`config.mk`:
```
export PLATFORM = ihp-sg13g2
export DESIGN_NAME = uart_brg
export DESIGN_NICKNAME = d
export VERILOG_FILES = /design/src/rtl/uart_pkg.sv /design/src/rtl/uart_brg_prescaler.sv /design/src/rtl/uart_brg.sv
export SDC_FILE = /design/constraint.sdc
export NUM_CORES = 1
export LEC_CHECK = 0
export BUFFER_PORTS_ARGS = -buffer_cell sg13g2_buf_2
export CAP_MARGIN = 20
export CORE_ASPECT_RATIO = 1.25
export CORE_MARGIN = 18
export CORE_UTILIZATION = 49
export CTS_BUF_LIST = sg13g2_buf_4 sg13g2_buf_8
export DETAILED_ROUTE_END_ITERATION = 6
export GPL_TIMING_DRIVEN = 0
export PLACE_DENSITY_LB_ADDON = 0.12
export SYNTH_ARGS = -nofsm -noshare
export SYNTH_HDL_FRONTEND = slang
export SYNTH_SLANG_ARGS = --single-unit
```
`constraint.sdc`:
```
create_clock -name clk -period 1.4 [get_ports clk]
set_clock_uncertainty 0.1 [all_clocks]
set_input_delay 0.42 -clock clk [delete_from_list [all_inputs] [get_ports clk]]
set_output_delay 0.42 -clock clk [all_outputs]
set_load 0.02 [all_outputs]
```
`src/rtl/uart_pkg.sv`:
```
// Shared constants, prescale mode enum and mode decode for the UART
// baud-rate generator.
package uart_pkg;

   localparam int BRG_PRESCALE_LO_LOG2   = 6;
   localparam int BRG_PRESCALE_HI_LOG2   = 4;
   localparam int BRG_PRESCALE_SYNC_LOG2 = 2;

   typedef enum logic [1:0] {
      MODE_SYNC4,
      MODE_ASYNC64,
      MODE_ASYNC16,
      MODE_ASYNC4
   } brg_mode_t;

   function automatic brg_mode_t brg_mode(
      input logic sync,
      input logic brgh,
      input logic brg16
   );
      brg_mode_t m;
      m = MODE_ASYNC64;
      unique case (1'b1)
         sync:                    m = MODE_SYNC4;
         !sync && !brg16 && !brgh: m = MODE_ASYNC64;
         !sync && !brg16 &&  brgh: m = MODE_ASYNC16;
         !sync &&  brg16 && !brgh: m = MODE_ASYNC16;
         !sync &&  brg16 &&  brgh: m = MODE_ASYNC4;
         default:                 m = MODE_ASYNC64;
      endcase
      return m;
   endfunction

endpackage

```
`src/rtl/uart_brg_prescaler.sv`:
```
// Prescale counter advanced by base ticks, with masked compares that
// produce the tx shift and rx mid-bit sample strobes.
module uart_brg_prescaler
   import uart_pkg::*;
#(
   parameter int PRESCALE_LO_LOG2   = BRG_PRESCALE_LO_LOG2,
   parameter int PRESCALE_HI_LOG2   = BRG_PRESCALE_HI_LOG2,
   parameter int PRESCALE_SYNC_LOG2 = BRG_PRESCALE_SYNC_LOG2
) (
   input  logic      clk,
   input  logic      rst,
   input  logic      clr,
   input  logic      tick,
   input  brg_mode_t mode,
   output logic      tx_shift,
   output logic      rx_sample
);

   localparam int W = PRESCALE_LO_LOG2;

   localparam logic [W-1:0] MASK_LO =
      W'((32'd1 << PRESCALE_LO_LOG2) - 32'd1);
   localparam logic [W-1:0] MASK_HI =
      W'((32'd1 << PRESCALE_HI_LOG2) - 32'd1);
   localparam logic [W-1:0] MASK_SYNC =
      W'((32'd1 << PRESCALE_SYNC_LOG2) - 32'd1);

   logic [W-1:0] pcount;
   logic [W-1:0] mask;
   logic [W-1:0] masked;

   // Select the active prescale mask from the decoded mode.
   always_comb begin
      mask = MASK_LO;
      unique case (mode)
         MODE_SYNC4:   mask = MASK_SYNC;
         MODE_ASYNC64: mask = MASK_LO;
         MODE_ASYNC16: mask = MASK_HI;
         MODE_ASYNC4:  mask = MASK_SYNC;
         default:      mask = MASK_LO;
      endcase
   end

   // Free-running prescale count; wraps naturally at full width.
   always_ff @(posedge clk) begin
      if (rst || clr)
         pcount <= '0;
      else if (tick)
         pcount <= pcount + W'(1);
   end

   assign masked    = pcount & mask;
   assign tx_shift  = tick && (masked == mask);
   assign rx_sample = tick && (masked == (mask >> 1));

endmodule

```
`src/rtl/uart_brg.sv`:
```
// UART baud-rate generator: SPBRG/SPBRGH registers and base divider.
// Optional 16-bit divisor support is enabled by defining UART_BRG16_EN.
module uart_brg
   import uart_pkg::*;
#(
   parameter int PRESCALE_LO_LOG2   = BRG_PRESCALE_LO_LOG2,
   parameter int PRESCALE_HI_LOG2   = BRG_PRESCALE_HI_LOG2,
   parameter int PRESCALE_SYNC_LOG2 = BRG_PRESCALE_SYNC_LOG2
) (
   input  logic       clk,
   input  logic       rst,
   input  logic       brg_en,
   input  logic       sync,
   input  logic       brgh,
   input  logic       brg16,
   input  logic       spbrg_reg_wr_en,
   input  logic [7:0] spbrg_reg_in,
   output logic [7:0] spbrg_reg_out,
   input  logic       spbrgh_reg_wr_en,
   input  logic [7:0] spbrgh_reg_in,
   output logic [7:0] spbrgh_reg_out,
   output logic       uart_tx_shift_en,
   output logic       uart_rx_sample_en
);

   logic [7:0]  spbrg;
   logic [7:0]  spbrgh;
   logic [15:0] base;
   logic [15:0] divisor;
   logic        brg16_eff;
   logic        wr;
   logic        tick;
   brg_mode_t   mode;

`ifdef UART_BRG16_EN
   assign brg16_eff = brg16;
   assign wr        = spbrg_reg_wr_en | spbrgh_reg_wr_en;

   // High divisor byte register.
   always_ff @(posedge clk) begin
      if (rst)
         spbrgh <= 8'h00;
      else if (spbrgh_reg_wr_en)
         spbrgh <= spbrgh_reg_in;
   end
`else
   logic unused_brg16;

   assign brg16_eff   = 1'b0;
   assign wr          = spbrg_reg_wr_en;
   assign spbrgh      = 8'h00;
   assign unused_brg16 = ^{spbrgh_reg_in, spbrgh_reg_wr_en, brg16};
`endif

   // Low divisor byte register.
   always_ff @(posedge clk) begin
      if (rst)
         spbrg <= 8'h00;
      else if (spbrg_reg_wr_en)
         spbrg <= spbrg_reg_in;
   end

   assign divisor = brg16_eff ? {spbrgh, spbrg} : {8'h00, spbrg};
   assign mode    = brg_mode(sync, brgh, brg16_eff);

   // >= rather than == so a shrinking divisor never strands the count.
   assign tick = brg_en && !rst && !wr && (base >= divisor);

   // Base divider: counts up to the divisor, then restarts.
   always_ff @(posedge clk) begin
      if (rst || wr || !brg_en || (base >= divisor))
         base <= 16'h0000;
      else
         base <= base + 16'h0001;
   end

   uart_brg_prescaler #(
      .PRESCALE_LO_LOG2  (PRESCALE_LO_LOG2),
      .PRESCALE_HI_LOG2  (PRESCALE_HI_LOG2),
      .PRESCALE_SYNC_LOG2(PRESCALE_SYNC_LOG2)
   ) u_prescaler (
      .clk      (clk),
      .rst      (rst),
      .clr      (wr || !brg_en),
      .tick     (tick),
      .mode     (mode),
      .tx_shift (uart_tx_shift_en),
      .rx_sample(uart_rx_sample_en)
   );

   assign spbrg_reg_out  = spbrg;
   assign spbrgh_reg_out = spbrgh;

endmodule

```
Word-level counts from Yosys, hierarchy flattened
Cells that the tools add are included.
Widths: inputs -> output; s select.
- flip-flop bits (word level): 30
- input port bits: 24
- output and inout bits: 18
- logic and storage cells: 31
- add/subtract/negate cells: 2
- magnitude comparators: 1
- eq/ne operators: 5
- muxes and demuxes: 2
- bitwise logic cells: 1
- reduce and logical (&&, ||, !) cells: 17
- operator list (kind ; number):
    $pmux 6 s3 ; 1
    $add 16x1->16 const B ; 1
    $ge 16x8->1 ; 1
    $add 6x1->6 const B ; 1
    $and 6x6->6 ; 1
    $eq 6x5->1 ; 1
    $eq 6x6->1 ; 1
    $logic_and 1x1->1 ; 6
    $logic_or 1x1->1 ; 5
    $eq 2x2->1 const B ; 2
    $logic_not 1->1 ; 4
    $pmux 2 s2 ; 1
    $eq 2x1->1 const B ; 1
    $logic_not 2->1 ; 1
    $reduce_or 2->1 ; 1

Logic depth before layout (Yosys ltp)
Gate-level depths: netlist (run 1).
- depth in word-level cells: 9
- mapped depth: 6
- depth with buffers taken out: 5

Modules after synthesis
Synthesis (run 1) repeated with hierarchy kept, for this count alone.
- cells, all modules: 154
- area total of the unflattened synthesis: 2636.2 um^2
- modules (own cells, without submodules) (module ; instances ; cells each ; area each (um^2) ; seq. area each (um^2)):
    uart_brg ; 1 ; 115 ; 2026.6 ; 1175.7
    uart_brg_prescaler ; 1 ; 39 ; 609.6 ; 293.9

Worst setup path after synthesis (run 1)
OpenSTA, ideal clock, no wires.
- path type: flip-flop to output port
- from: register spbrg[4], in the netlist spbrg_reg_out[4]
- to: output port uart_rx_sample_en
- arrival time: 1002 ps
- required time: 880 ps
- path slack: -122 ps
- cell stages (with the launch flop): 6
- path buffers: 0
- path through: dfrbpq_1 > nor2b_1 > a221oi_1 > o21ai_1 > a221oi_1 > and3_1
- cells in the longest elaborated chain, start to end: 3
- RTL lines (what ; line ; source):
    from (decl) ; uart_brg.sv:26 ; logic [7:0] spbrg;
    from (signal assigned) ; uart_brg.sv:60 ; spbrg <= spbrg_reg_in;
    $ge 16x8->1 ; uart_brg.sv:67 ; assign tick = brg_en && !rst && !wr && (base >= divisor);
    $logic_and 1x1->1 ; uart_brg.sv:67 ;
    $logic_and 1x1->1 ; uart_brg_prescaler.sv:54 ; assign rx_sample = tick && (masked == (mask >> 1));
    to (decl) ; uart_brg.sv:23 ; output logic uart_rx_sample_en
Every way passes these cells.

Worst setup path in the final report (run 1)
- from: register base[3]
- to: output port uart_rx_sample_en
- cells in the longest elaborated chain, start to end: 3
- RTL lines (what ; line ; source):
    from (decl) ; uart_brg.sv:28 ; logic [15:0] base;
    from (signal assigned) ; uart_brg.sv:74 ; base <= base + 16'h0001;
    $ge 16x8->1 ; uart_brg.sv:67 ;
    $logic_and 1x1->1 ; uart_brg.sv:67 ;
    $logic_and 1x1->1 ; uart_brg_prescaler.sv:54 ;
Every way passes these cells.

==> impl_metrics.yaml, run 1 <==
finish:
  regArea_sq_um: 1490
  syn_to_final_growth_pct: 34.7
  instances_no_fill: 273
  multiInputGateArea_sq_um: 1190
  drive_above_1_share: 0.212
  n_antenna_cell: 0
  fillers: 295
  nets: 292
floorplanning:
  taps: 0
  ios: 42
  core.rowCount: 22
  core-area_sq_um: 5590
  fp.dieArea_sq_um: 12500
  initial_core_util: 0.500
  die_w_um: 104
  die_h_um: 120
synthesis:
  ys_warn_count: 1
  synth_comb_area_leader: "simple AND/OR/NAND/NOR gates"
  synth_xor_area_frac: 0.0363
  synth_compound_area_frac: 0.0967
  synth-seq-cells: 30
  synth.area.top_cells: "dfrbpq_1, nand2b_1, a221oi_1"
  postSynthAreaPerCell_sq_um: 16.8
  yosysTopAreaCell: "dfrbpq_1"
  syn_area_sq_um: 2800
  synth-simple-area-share: 0.248
  synthMuxAreaShare: 0.0324
  synth_seq_area_share: 0.526
  yosysTopAreaCellShare: 0.526
  syn_inst: 166
  synth_cell_types: 30
drt:
  drtIter0Drc: 115
  drt-wirelength-per-cell_um: 19.1
  wl_metal3_um: 1790
  drc: 0
  viasPerCell: 4.96
  wl_metal2_um: 3170
  vias: 1353
  antenna_left: 0
  wl_metal4_um: 237
  wl_um: 5200
  drt_first_pass_iters: 4
clock_tree:
  ctsHtreeMaxLevel: 3
  clk_latency_ps: 220
  cts_buffer_depth: 2
  clockRootBuffer: "buf_4"
  cts-buffers-inserted: 9
  cts_sinks: 30
  cts_tree: "done"
  clk_pin_slew_ps: 40
critical_path:
  rrSetupSlack_ps: -20
  critPathTopFamily: "compound AO/OA/AOI/OAI gates"
  worst-path-buf-inv: 3
  cp.arrival_ps: 1350
  crit_path_end_kind: "output port"
  critPathSlowestCell: "and3_2"
  cp_cell_sequence: "inv_1 -> a221oi_1 -> o21ai_1 -> buf_1 -> a221oi_1 -> and3_2 -> buf_8"
  rr_startpoint: "base[3]"
  crit_top_cell: "a221oi_1"
  critPathKind: "reg -> out"
  slowest_delay_ps: 200
  r2r_end: "u_prescaler.pcount[5]"
  cp.required_ps: 880
  rr_worst_depth: 8
  cp_max_fo: 3
  startpoint_type: "register"
global_route:
  grt_pass1_wl_um: 8450
  grt_pass1_vias: 1429
  grt-ovfl-total: 0
  grt_use_total: 0.0646
  grt_max_degree: 9
  antenna_found_initial: 0
pwr:
  power.total_mw: 1.79
  ir_drop_uv: 3030
  powerDensity_nw_per_um2: 475
  p_leak_nw: 130
status:
  status: "finished, violations left"
  failed_checks: "setup timing"
timing:
  final_max_slew_viol_count: 0
  finalCritPeriodShare: 1.33
  setup_viol: 5
  final.setup.tns_ps: -943
  timing_hold_violations_final: 0
  period_minus_slack_ps: 1870
  rsz0062_at_grt: "yes"
  drv_fanout: 0
  worst_slew_pin_slew_ps: 225
  fmax_ghz: 0.536
  layout_setup_ws_ps: -467
  slew_headroom: 0.910
  hold_slack_ps: 215
min_path:
  min_path_cells: 1
  worstHoldStart: "base[0]"
  hold_path_end: "base[0]"
  hp-class: "reg -> reg"
job:
  cap_violations: 0
placed_design:
  numPortBuffers: 21
  placed_cells: 234
  gp_congestion: 0.508
  pre_cts_slack_ps: -356
  dp_hpwl_um: 3710
-- metrics by stage --
stage,instance area [sq um],util
after floorplan,3130,-
after global placement,3320,0.594
after detailed placement,3340,0.598
after CTS,3810,0.682
after global routing,3760,0.674
final,3760,0.674
-- where the power goes --
group | internal, mW | total (mW) | switching (mW)
Combinational | 0.0591 | 0.135 | 0.0756
Clock | 0.250 | 0.465 | 0.215
Sequential | 1.18 | 1.19 | 0.00995
Total | 1.49 | 1.79 | 0.300
-- state kept, by name (all words and copies together) (netlist names) --
register and cells:
base 16, spbrg_reg_out 8, u_prescaler.pcount 6
-- cell usage after synthesis --
cell and instances:
nor2b_1 5, and3_1 2, inv_1 8, nor4_1 2, xnor2_1 5, buf_4 2, nor2_1 9, xor2_1 2
nor3_1 2, and2_1 12, and4_2 1, nand2b_1 17, a21oi_1 11, o21ai_1 3, nand4_1 1, dfrbpq_1 30
a21o_1 1, tielo 1, mux2_1 5, nand2_1 13, a21oi_2 1, or2_1 3, buf_2 2, nand3_1 7
or3_1 1, buf_1 9, or4_1 1, and4_1 1, a221oi_1 8, tiehi 1
-- worst max-delay path by stage --
stage | from | endpoint | cells past startpoint
3_5_place_dp | base[2] | uart_rx_sample_en | 6
6_report | base[3] | uart_rx_sample_en | 7
3_3_place_gp | base[2] | uart_rx_sample_en | 6
4_1_cts | base[2] | uart_tx_shift_en | 6
5_1_grt | base[2] | uart_rx_sample_en | 7
2_1_floorplan | spbrg_reg_out[4] | uart_rx_sample_en | 5
-- logic make-up (layout without fill, tap and decap cells) --
family / Yosys count / after routing
xor+xnor: 7 / 7
buf+inv: 21 / 84
mux: 5 / 5
flops: 30 / 30
simple gates: 77 / 77
compound gates: 24 / 24
other cells: 2 / 46
-- what timing repair did --
action / 4_1_cts / 5_1_grt
setup buffers: 32 / 11
endpoints found under the setup margin: 2 / 12
cloned: 0 / 0
hold endpoints to repair: 0 / 0
gates resized for setup: 14 / 4
pin swaps: 9 / 7
hold buffers: 0 / 0
-- layout by cell type, fill, tap and decap left out, types with 5 or more instances in the layout --
| cell | instances |
|---|---|
| a21oi_1 | 10 |
| a221oi_1 | 8 |
| and2_1 | 10 |
| buf_1 | 32 |
| buf_2 | 23 |
| buf_4 | 11 |
| dfrbpq_1 | 21 |
| dfrbpq_2 | 9 |
| inv_1 | 14 |
| mux2_1 | 5 |
| nand2_1 | 13 |
| nand2b_1 | 17 |
| nand3_1 | 7 |
| nor2_1 | 9 |
| tiehi | 30 |
| tielo | 16 |
| xnor2_1 | 5 |
-- layer usage --
| metal | share of wire | vias up | GRT usage |
|---|---|---|---|
| Metal2 | 0.61 | 581 | 0.192 |
| Metal4 | 0.046 | 0 | 0.00324 |
| Metal1 | - | 741 | - |
| Metal5 | 0 | - | 0 |
| Metal3 | 0.34 | 31 | 0.0805 |
-- final cells by class --
class / instances / share of cell area
sequential: 30 / 0.395
buffer: 13 / 0.0299
clock buffer: 9 / 0.0347
timing repair buffer: 47 / 0.114
multi-input combinational: 113 / 0.316
tie: 46 / 0.0887
clock inverter: 7 / 0.0101
inverter: 8 / 0.0120
Power figures use the tool's default switching activity.
==> inputs of run 2 (changes only) <==
--- a/config.mk
+++ b/config.mk
@@ -14,6 +14,7 @@
 export DETAILED_ROUTE_END_ITERATION = 6
 export GPL_TIMING_DRIVEN = 0
 export PLACE_DENSITY_LB_ADDON = 0.12
+export SKIP_LAST_GASP = 1
 export SYNTH_ARGS = -nofsm -noshare
 export SYNTH_HDL_FRONTEND = slang
 export SYNTH_SLANG_ARGS = --single-unit
==> run 2 against run 1 <==
  * Sequential cell count unchanged
  * Final area is 1.2% lower
  * Clock-buffer cell count is the same
  * Sequential share of layout area is 0.48 points higher
  * Clock power barely moved
  * Critical path type unchanged
  * Die area stayed put
  * Highest routed layer unchanged
  * Critical endpoint is now uart_tx_shift_en
  * The flow still finishes with violations (setup timing)
  * Largest cell class unchanged
==> impl_metrics.yaml, run 2 (same netlist as run 1, synthesis figures left out) <==
drt:
  viasPerCell: 4.94
  drt-wirelength-per-cell_um: 18.9
  drtIter0Drc: 121
  vias: 1328
  antenna_left: 0
  drc: 0
  wl_metal4_um: 178
  wl_metal2_um: 3140
  wl_metal3_um: 1780
  wl_um: 5090
  drt_first_pass_iters: 4
critical_path:
  cp.arrival_ps: 1350
  critPathKind: "reg -> out"
  cp_max_fo: 3
  rr_startpoint: "base[3]"
  cp.required_ps: 880
  rrSetupSlack_ps: 50
  startpoint: "base[3]"
  startpoint_type: "register"
  crit_path_end_kind: "output port"
clock_tree:
  ctsHtreeMaxLevel: 3
  clk_latency_ps: 220
  cts_buffer_depth: 2
  cts-buffers-inserted: 9
  cts_sinks: 30
  cts_tree: "done"
  hold_buffers: 0
  clockRootBuffer: "buf_4"
  clk_pin_slew_ps: 40
placed_design:
  placed_cells: 234
  place_area_sq_um: 3340
  dp_hpwl_um: 3710
  pre_cts_slack_ps: -356
  numPortBuffers: 21
  gp_congestion: 0.508
timing:
  hold_slack_ps: 216
  final_max_slew_viol_count: 0
  period_minus_slack_ps: 1870
  finalCritPeriodShare: 1.33
  worst_slew_pin_slew_ps: 224
  timing_hold_violations_final: 0
  slew_headroom: 0.911
  final.setup.tns_ps: -860
  layout_setup_ws_ps: -468
  fmax_ghz: 0.535
  drv_fanout: 0
  rsz0062_at_grt: "yes"
  setup_viol: 2
status:
  failed_checks: "setup timing"
  status: "finished, violations left"
global_route:
  grt-ovfl-total: 0
  grt_pass1_vias: 1427
  grt_use_total: 0.0646
  grt_pass1_wl_um: 8450
  grt_max_degree: 9
  antenna_found_initial: 0
job:
  cap_violations: 0
pwr:
  powerDensity_nw_per_um2: 479
  power.total_mw: 1.78
  p_leak_nw: 133
  ir_drop_uv: 3050
finish:
  drive_above_1_share: 0.212
  fin_util: 0.666
  n_antenna_cell: 0
  largest_reg_flops: 16
  top_register: "base"
  layout_common_cells: "tiehi, buf_1, buf_2"
  nets: 288
  instances_no_fill: 269
  finalInstanceArea_sq_um: 3720
  final_common_cell: "tiehi"
  syn_to_final_growth_pct: 33.0
min_path:
  hp-class: "reg -> reg"
  worstHoldStart: "base[0]"
floorplanning:
  initial_core_util: 0.500
  die_h_um: 120
  core.rowCount: 22
  core-area_sq_um: 5590
  die_w_um: 104
  ios: 42
  taps: 0
  fp.dieArea_sq_um: 12500
run 2: final cells by class:
cell class	instances	area [sq um]
repair buffers	43	383
clock buffers	9	131
fillers	296	1870
multi-input cells	113	1190
plain buffers	13	112
flip-flops and latches	30	1490
inverters	8	45.4
tie cells	46	334
clock inverters	7	38.1
run 2: path summary, 6_finish.rpt:
kind / to / depth (start not counted)
max: uart_tx_shift_en / 7
min: base[0] / 1
max reg2reg: base[3] / 9
min reg2reg: base[0] / 1
run 2: power by group:
group | total (mW) | internal (mW) | switching (mW)
clock | 0.463 | 0.250 | 0.213
combinational | 0.131 | 0.0571 | 0.0738
sequential | 1.19 | 1.18 | 0.0100
total | 1.78 | 1.49 | 0.297
run 2: per-layer routing:
layer | up-vias | track usage | share of wire
Metal5 | - | 0 | 0
Metal3 | 31 | 0.0800 | 0.35
Metal4 | 0 | 0.00324 | 0.035
Metal2 | 564 | 0.193 | 0.62
Metal1 | 733 | - | -
run 2: timing repair:
action,CTS,global route
gates resized for setup,13,3
hold endpoints to repair,0,0
pin swaps,8,3
setup buffers,32,7
endpoints found under the setup margin,2,12
run 2: worst max-delay path, cell delays in order, from the launching register on:
cell and delay, ps:
dfrbpq_2 190, inv_1 40, a221oi_1 180, o21ai_1 140
a221oi_1 230, buf_1 120, and3_2 150, buf_8 80
==> inputs of run 3 (changes only) <==
--- a/config.mk
+++ b/config.mk
@@ -14,6 +14,7 @@
 export DETAILED_ROUTE_END_ITERATION = 6
 export GPL_TIMING_DRIVEN = 0
 export PLACE_DENSITY_LB_ADDON = 0.12
+export SETUP_SLACK_MARGIN = 0.3
 export SKIP_LAST_GASP = 1
 export SYNTH_ARGS = -nofsm -noshare
 export SYNTH_HDL_FRONTEND = slang
==> run 3 against run 2 <==
  * The run still ends with setup timing unresolved
  * Sequential share of layout area is 1.7 points lower
  * Combinational power is 9.9% higher
  * First-iteration DRC count is 19% lower
  * Wire length is 3.2% higher
  * Final area is 4.9% higher
  * Die area stayed put
  * Register-to-register slack worse by 500 ps
  * Total power is 0.62% higher
  * Fmax is 0.98% higher
  * Core utilization is 3.2 points higher
  * Clock power is 0.9% lower
  * Critical endpoint is now u_prescaler.pcount[2]
  * Highest routed layer is now Metal5
==> impl_metrics.yaml, run 3 (same netlist as run 1, synthesis figures left out) <==
critical_path:
  cp.required_ps: 1400
  crit_path_end_kind: "register"
  slowest_delay_ps: 200
  startpoint_type: "register"
  worst-path-buf-inv: 11
  cp.arrival_ps: 1850
  crit_top_cell: "buf_1"
  cp_max_fo: 3
  critPathTopFamily: "buffers and inverters"
  critPathKind: "reg -> reg"
  cp_cell_sequence: "buf_1 -> nand2b_1 -> a21o_1 -> and4_2 -> a221oi_1 -> buf_1 -> buf_1 -> buf_1 -> buf_1 -> buf_1 -> buf_1 -> buf_1 -> buf_1 -> buf_1 -> buf_2 -> mux2_1"
  critPathSlowestCell: "dfrbpq_2"
finish:
  instances_no_fill: 287
  final_common_cell: "buf_1"
  n_antenna_cell: 0
  largest_reg_flops: 16
  top_register: "base"
  syn_to_final_growth_pct: 39.5
  drive_above_1_share: 0.226
  fin_util: 0.698
  layout_common_cells: "buf_1, tiehi, buf_2"
  multiInputGateArea_sq_um: 1180
  finalInstanceArea_sq_um: 3900
  regArea_sq_um: 1490
  fillers: 275
  nets: 306
floorplanning:
  initial_core_util: 0.500
  die_h_um: 120
  die_w_um: 104
  fp.dieArea_sq_um: 12500
  core-area_sq_um: 5590
  taps: 0
  ios: 42
  core.rowCount: 22
clock_tree:
  cts_sinks: 30
  clockRootBuffer: "buf_4"
  ctsHtreeMaxLevel: 3
  cts_buffer_depth: 2
  cts_tree: "done"
  cts-buffers-inserted: 9
  clk_pin_slew_ps: 40
  clk_latency_ps: 220
timing:
  layout_setup_ws_ps: -450
  drv_fanout: 0
  worst_slew_pin_slew_ps: 219
  hold_slack_ps: 195
  final_max_slew_viol_count: 0
  rsz0062_at_grt: "yes"
  setup_viol: 12
  timing_hold_violations_final: 0
  period_minus_slack_ps: 1850
  finalCritPeriodShare: 1.32
  slew_headroom: 0.913
  fmax_ghz: 0.541
global_route:
  grt_pass1_wl_um: 8330
  antenna_found_initial: 0
  grt_use_total: 0.0642
  grt_pass1_vias: 1417
  grt_max_degree: 9
  grt-ovfl-total: 0
placed_design:
  dp_hpwl_um: 3630
  gp_congestion: 0.507
  place_area_sq_um: 3370
  numPortBuffers: 21
  placed_cells: 234
drt:
  wl_metal2_um: 3010
  wl_metal4_um: 359
  drt-wirelength-per-cell_um: 18.3
  viasPerCell: 5.00
  drtIter0Drc: 98
  drc: 0
  drt_first_pass_iters: 4
  wl_um: 5250
  wl_metal3_um: 1880
  antenna_left: 0
  vias: 1436
min_path:
  hp-class: "reg -> reg"
pwr:
  ir_drop_uv: 10800
  powerDensity_nw_per_um2: 460
  p_leak_nw: 127
  power.total_mw: 1.79
status:
  status: "finished, violations left"
  failed_checks: "setup timing"
job:
  cap_violations: 0
[run 3: worst reg2reg max path: stages (launching register included)]
cell      delay (ps)
dfrbpq_2         200
buf_1             90
nand2b_1          60
a21o_1           120
and4_2           120
a221oi_1         180
buf_1            110
buf_1             80
buf_1             80
buf_1             60
buf_1             70
buf_1             70
buf_1             70
buf_1             60
buf_1             60
buf_2             70
mux2_1           150
[run 3: final timing paths]
check                              from                    end  slack, ps  cells past startpoint
worst max-delay path            base[3]  u_prescaler.pcount[2]       -450                     16
worst min-delay path            base[0]                base[0]        190                      1
worst max register to register  base[3]  u_prescaler.pcount[2]       -450                     16
worst min register to register  base[0]                base[0]        190                      1
[run 3: what timing repair did]
action | 4_1_cts | 5_1_grt
endpoints found under the setup margin | 18 | 19
hold buffers | 0 | 0
gates resized for setup | 15 | 9
pin swaps | 10 | 10
setup buffers | 30 | 7
[run 3: metrics by stage]
stage | TNS (ps) | worst slack, ps
2_1_floorplan | -160 | -101
3_3_place_gp | -615 | -336
3_5_place_dp | -1880 | -327
4_1_cts | -3660 | -370
5_1_grt | -6500 | -560
6_report | -5240 | -450
[run 3: power breakdown]
part	total, mW	internal [mW]	switching [mW]
Sequential	1.19	1.18	0.00953
Combinational	0.144	0.0672	0.0768
Clock	0.459	0.250	0.210
[run 3: area by class of cell]
type                            count  share of cell area
Inverter                            8              0.0121
Multi-Input combinational cell    113               0.302
Timing Repair Buffer               61               0.137
Clock inverter                      7             0.00977
Buffer                             13              0.0367
Sequential cell                    30               0.383
Tie cell                           46              0.0856
Clock buffer                        9              0.0335
[run 3: per-layer routing]
metal / vias to the layer above / share of wire / GRT usage
Metal4: 4 / 0.068 / 0.00890
Metal5: - / 0.0017 / 0
Metal3: 61 / 0.36 / 0.0829
Metal2: 603 / 0.57 / 0.181
Metal1: 768 / - / -
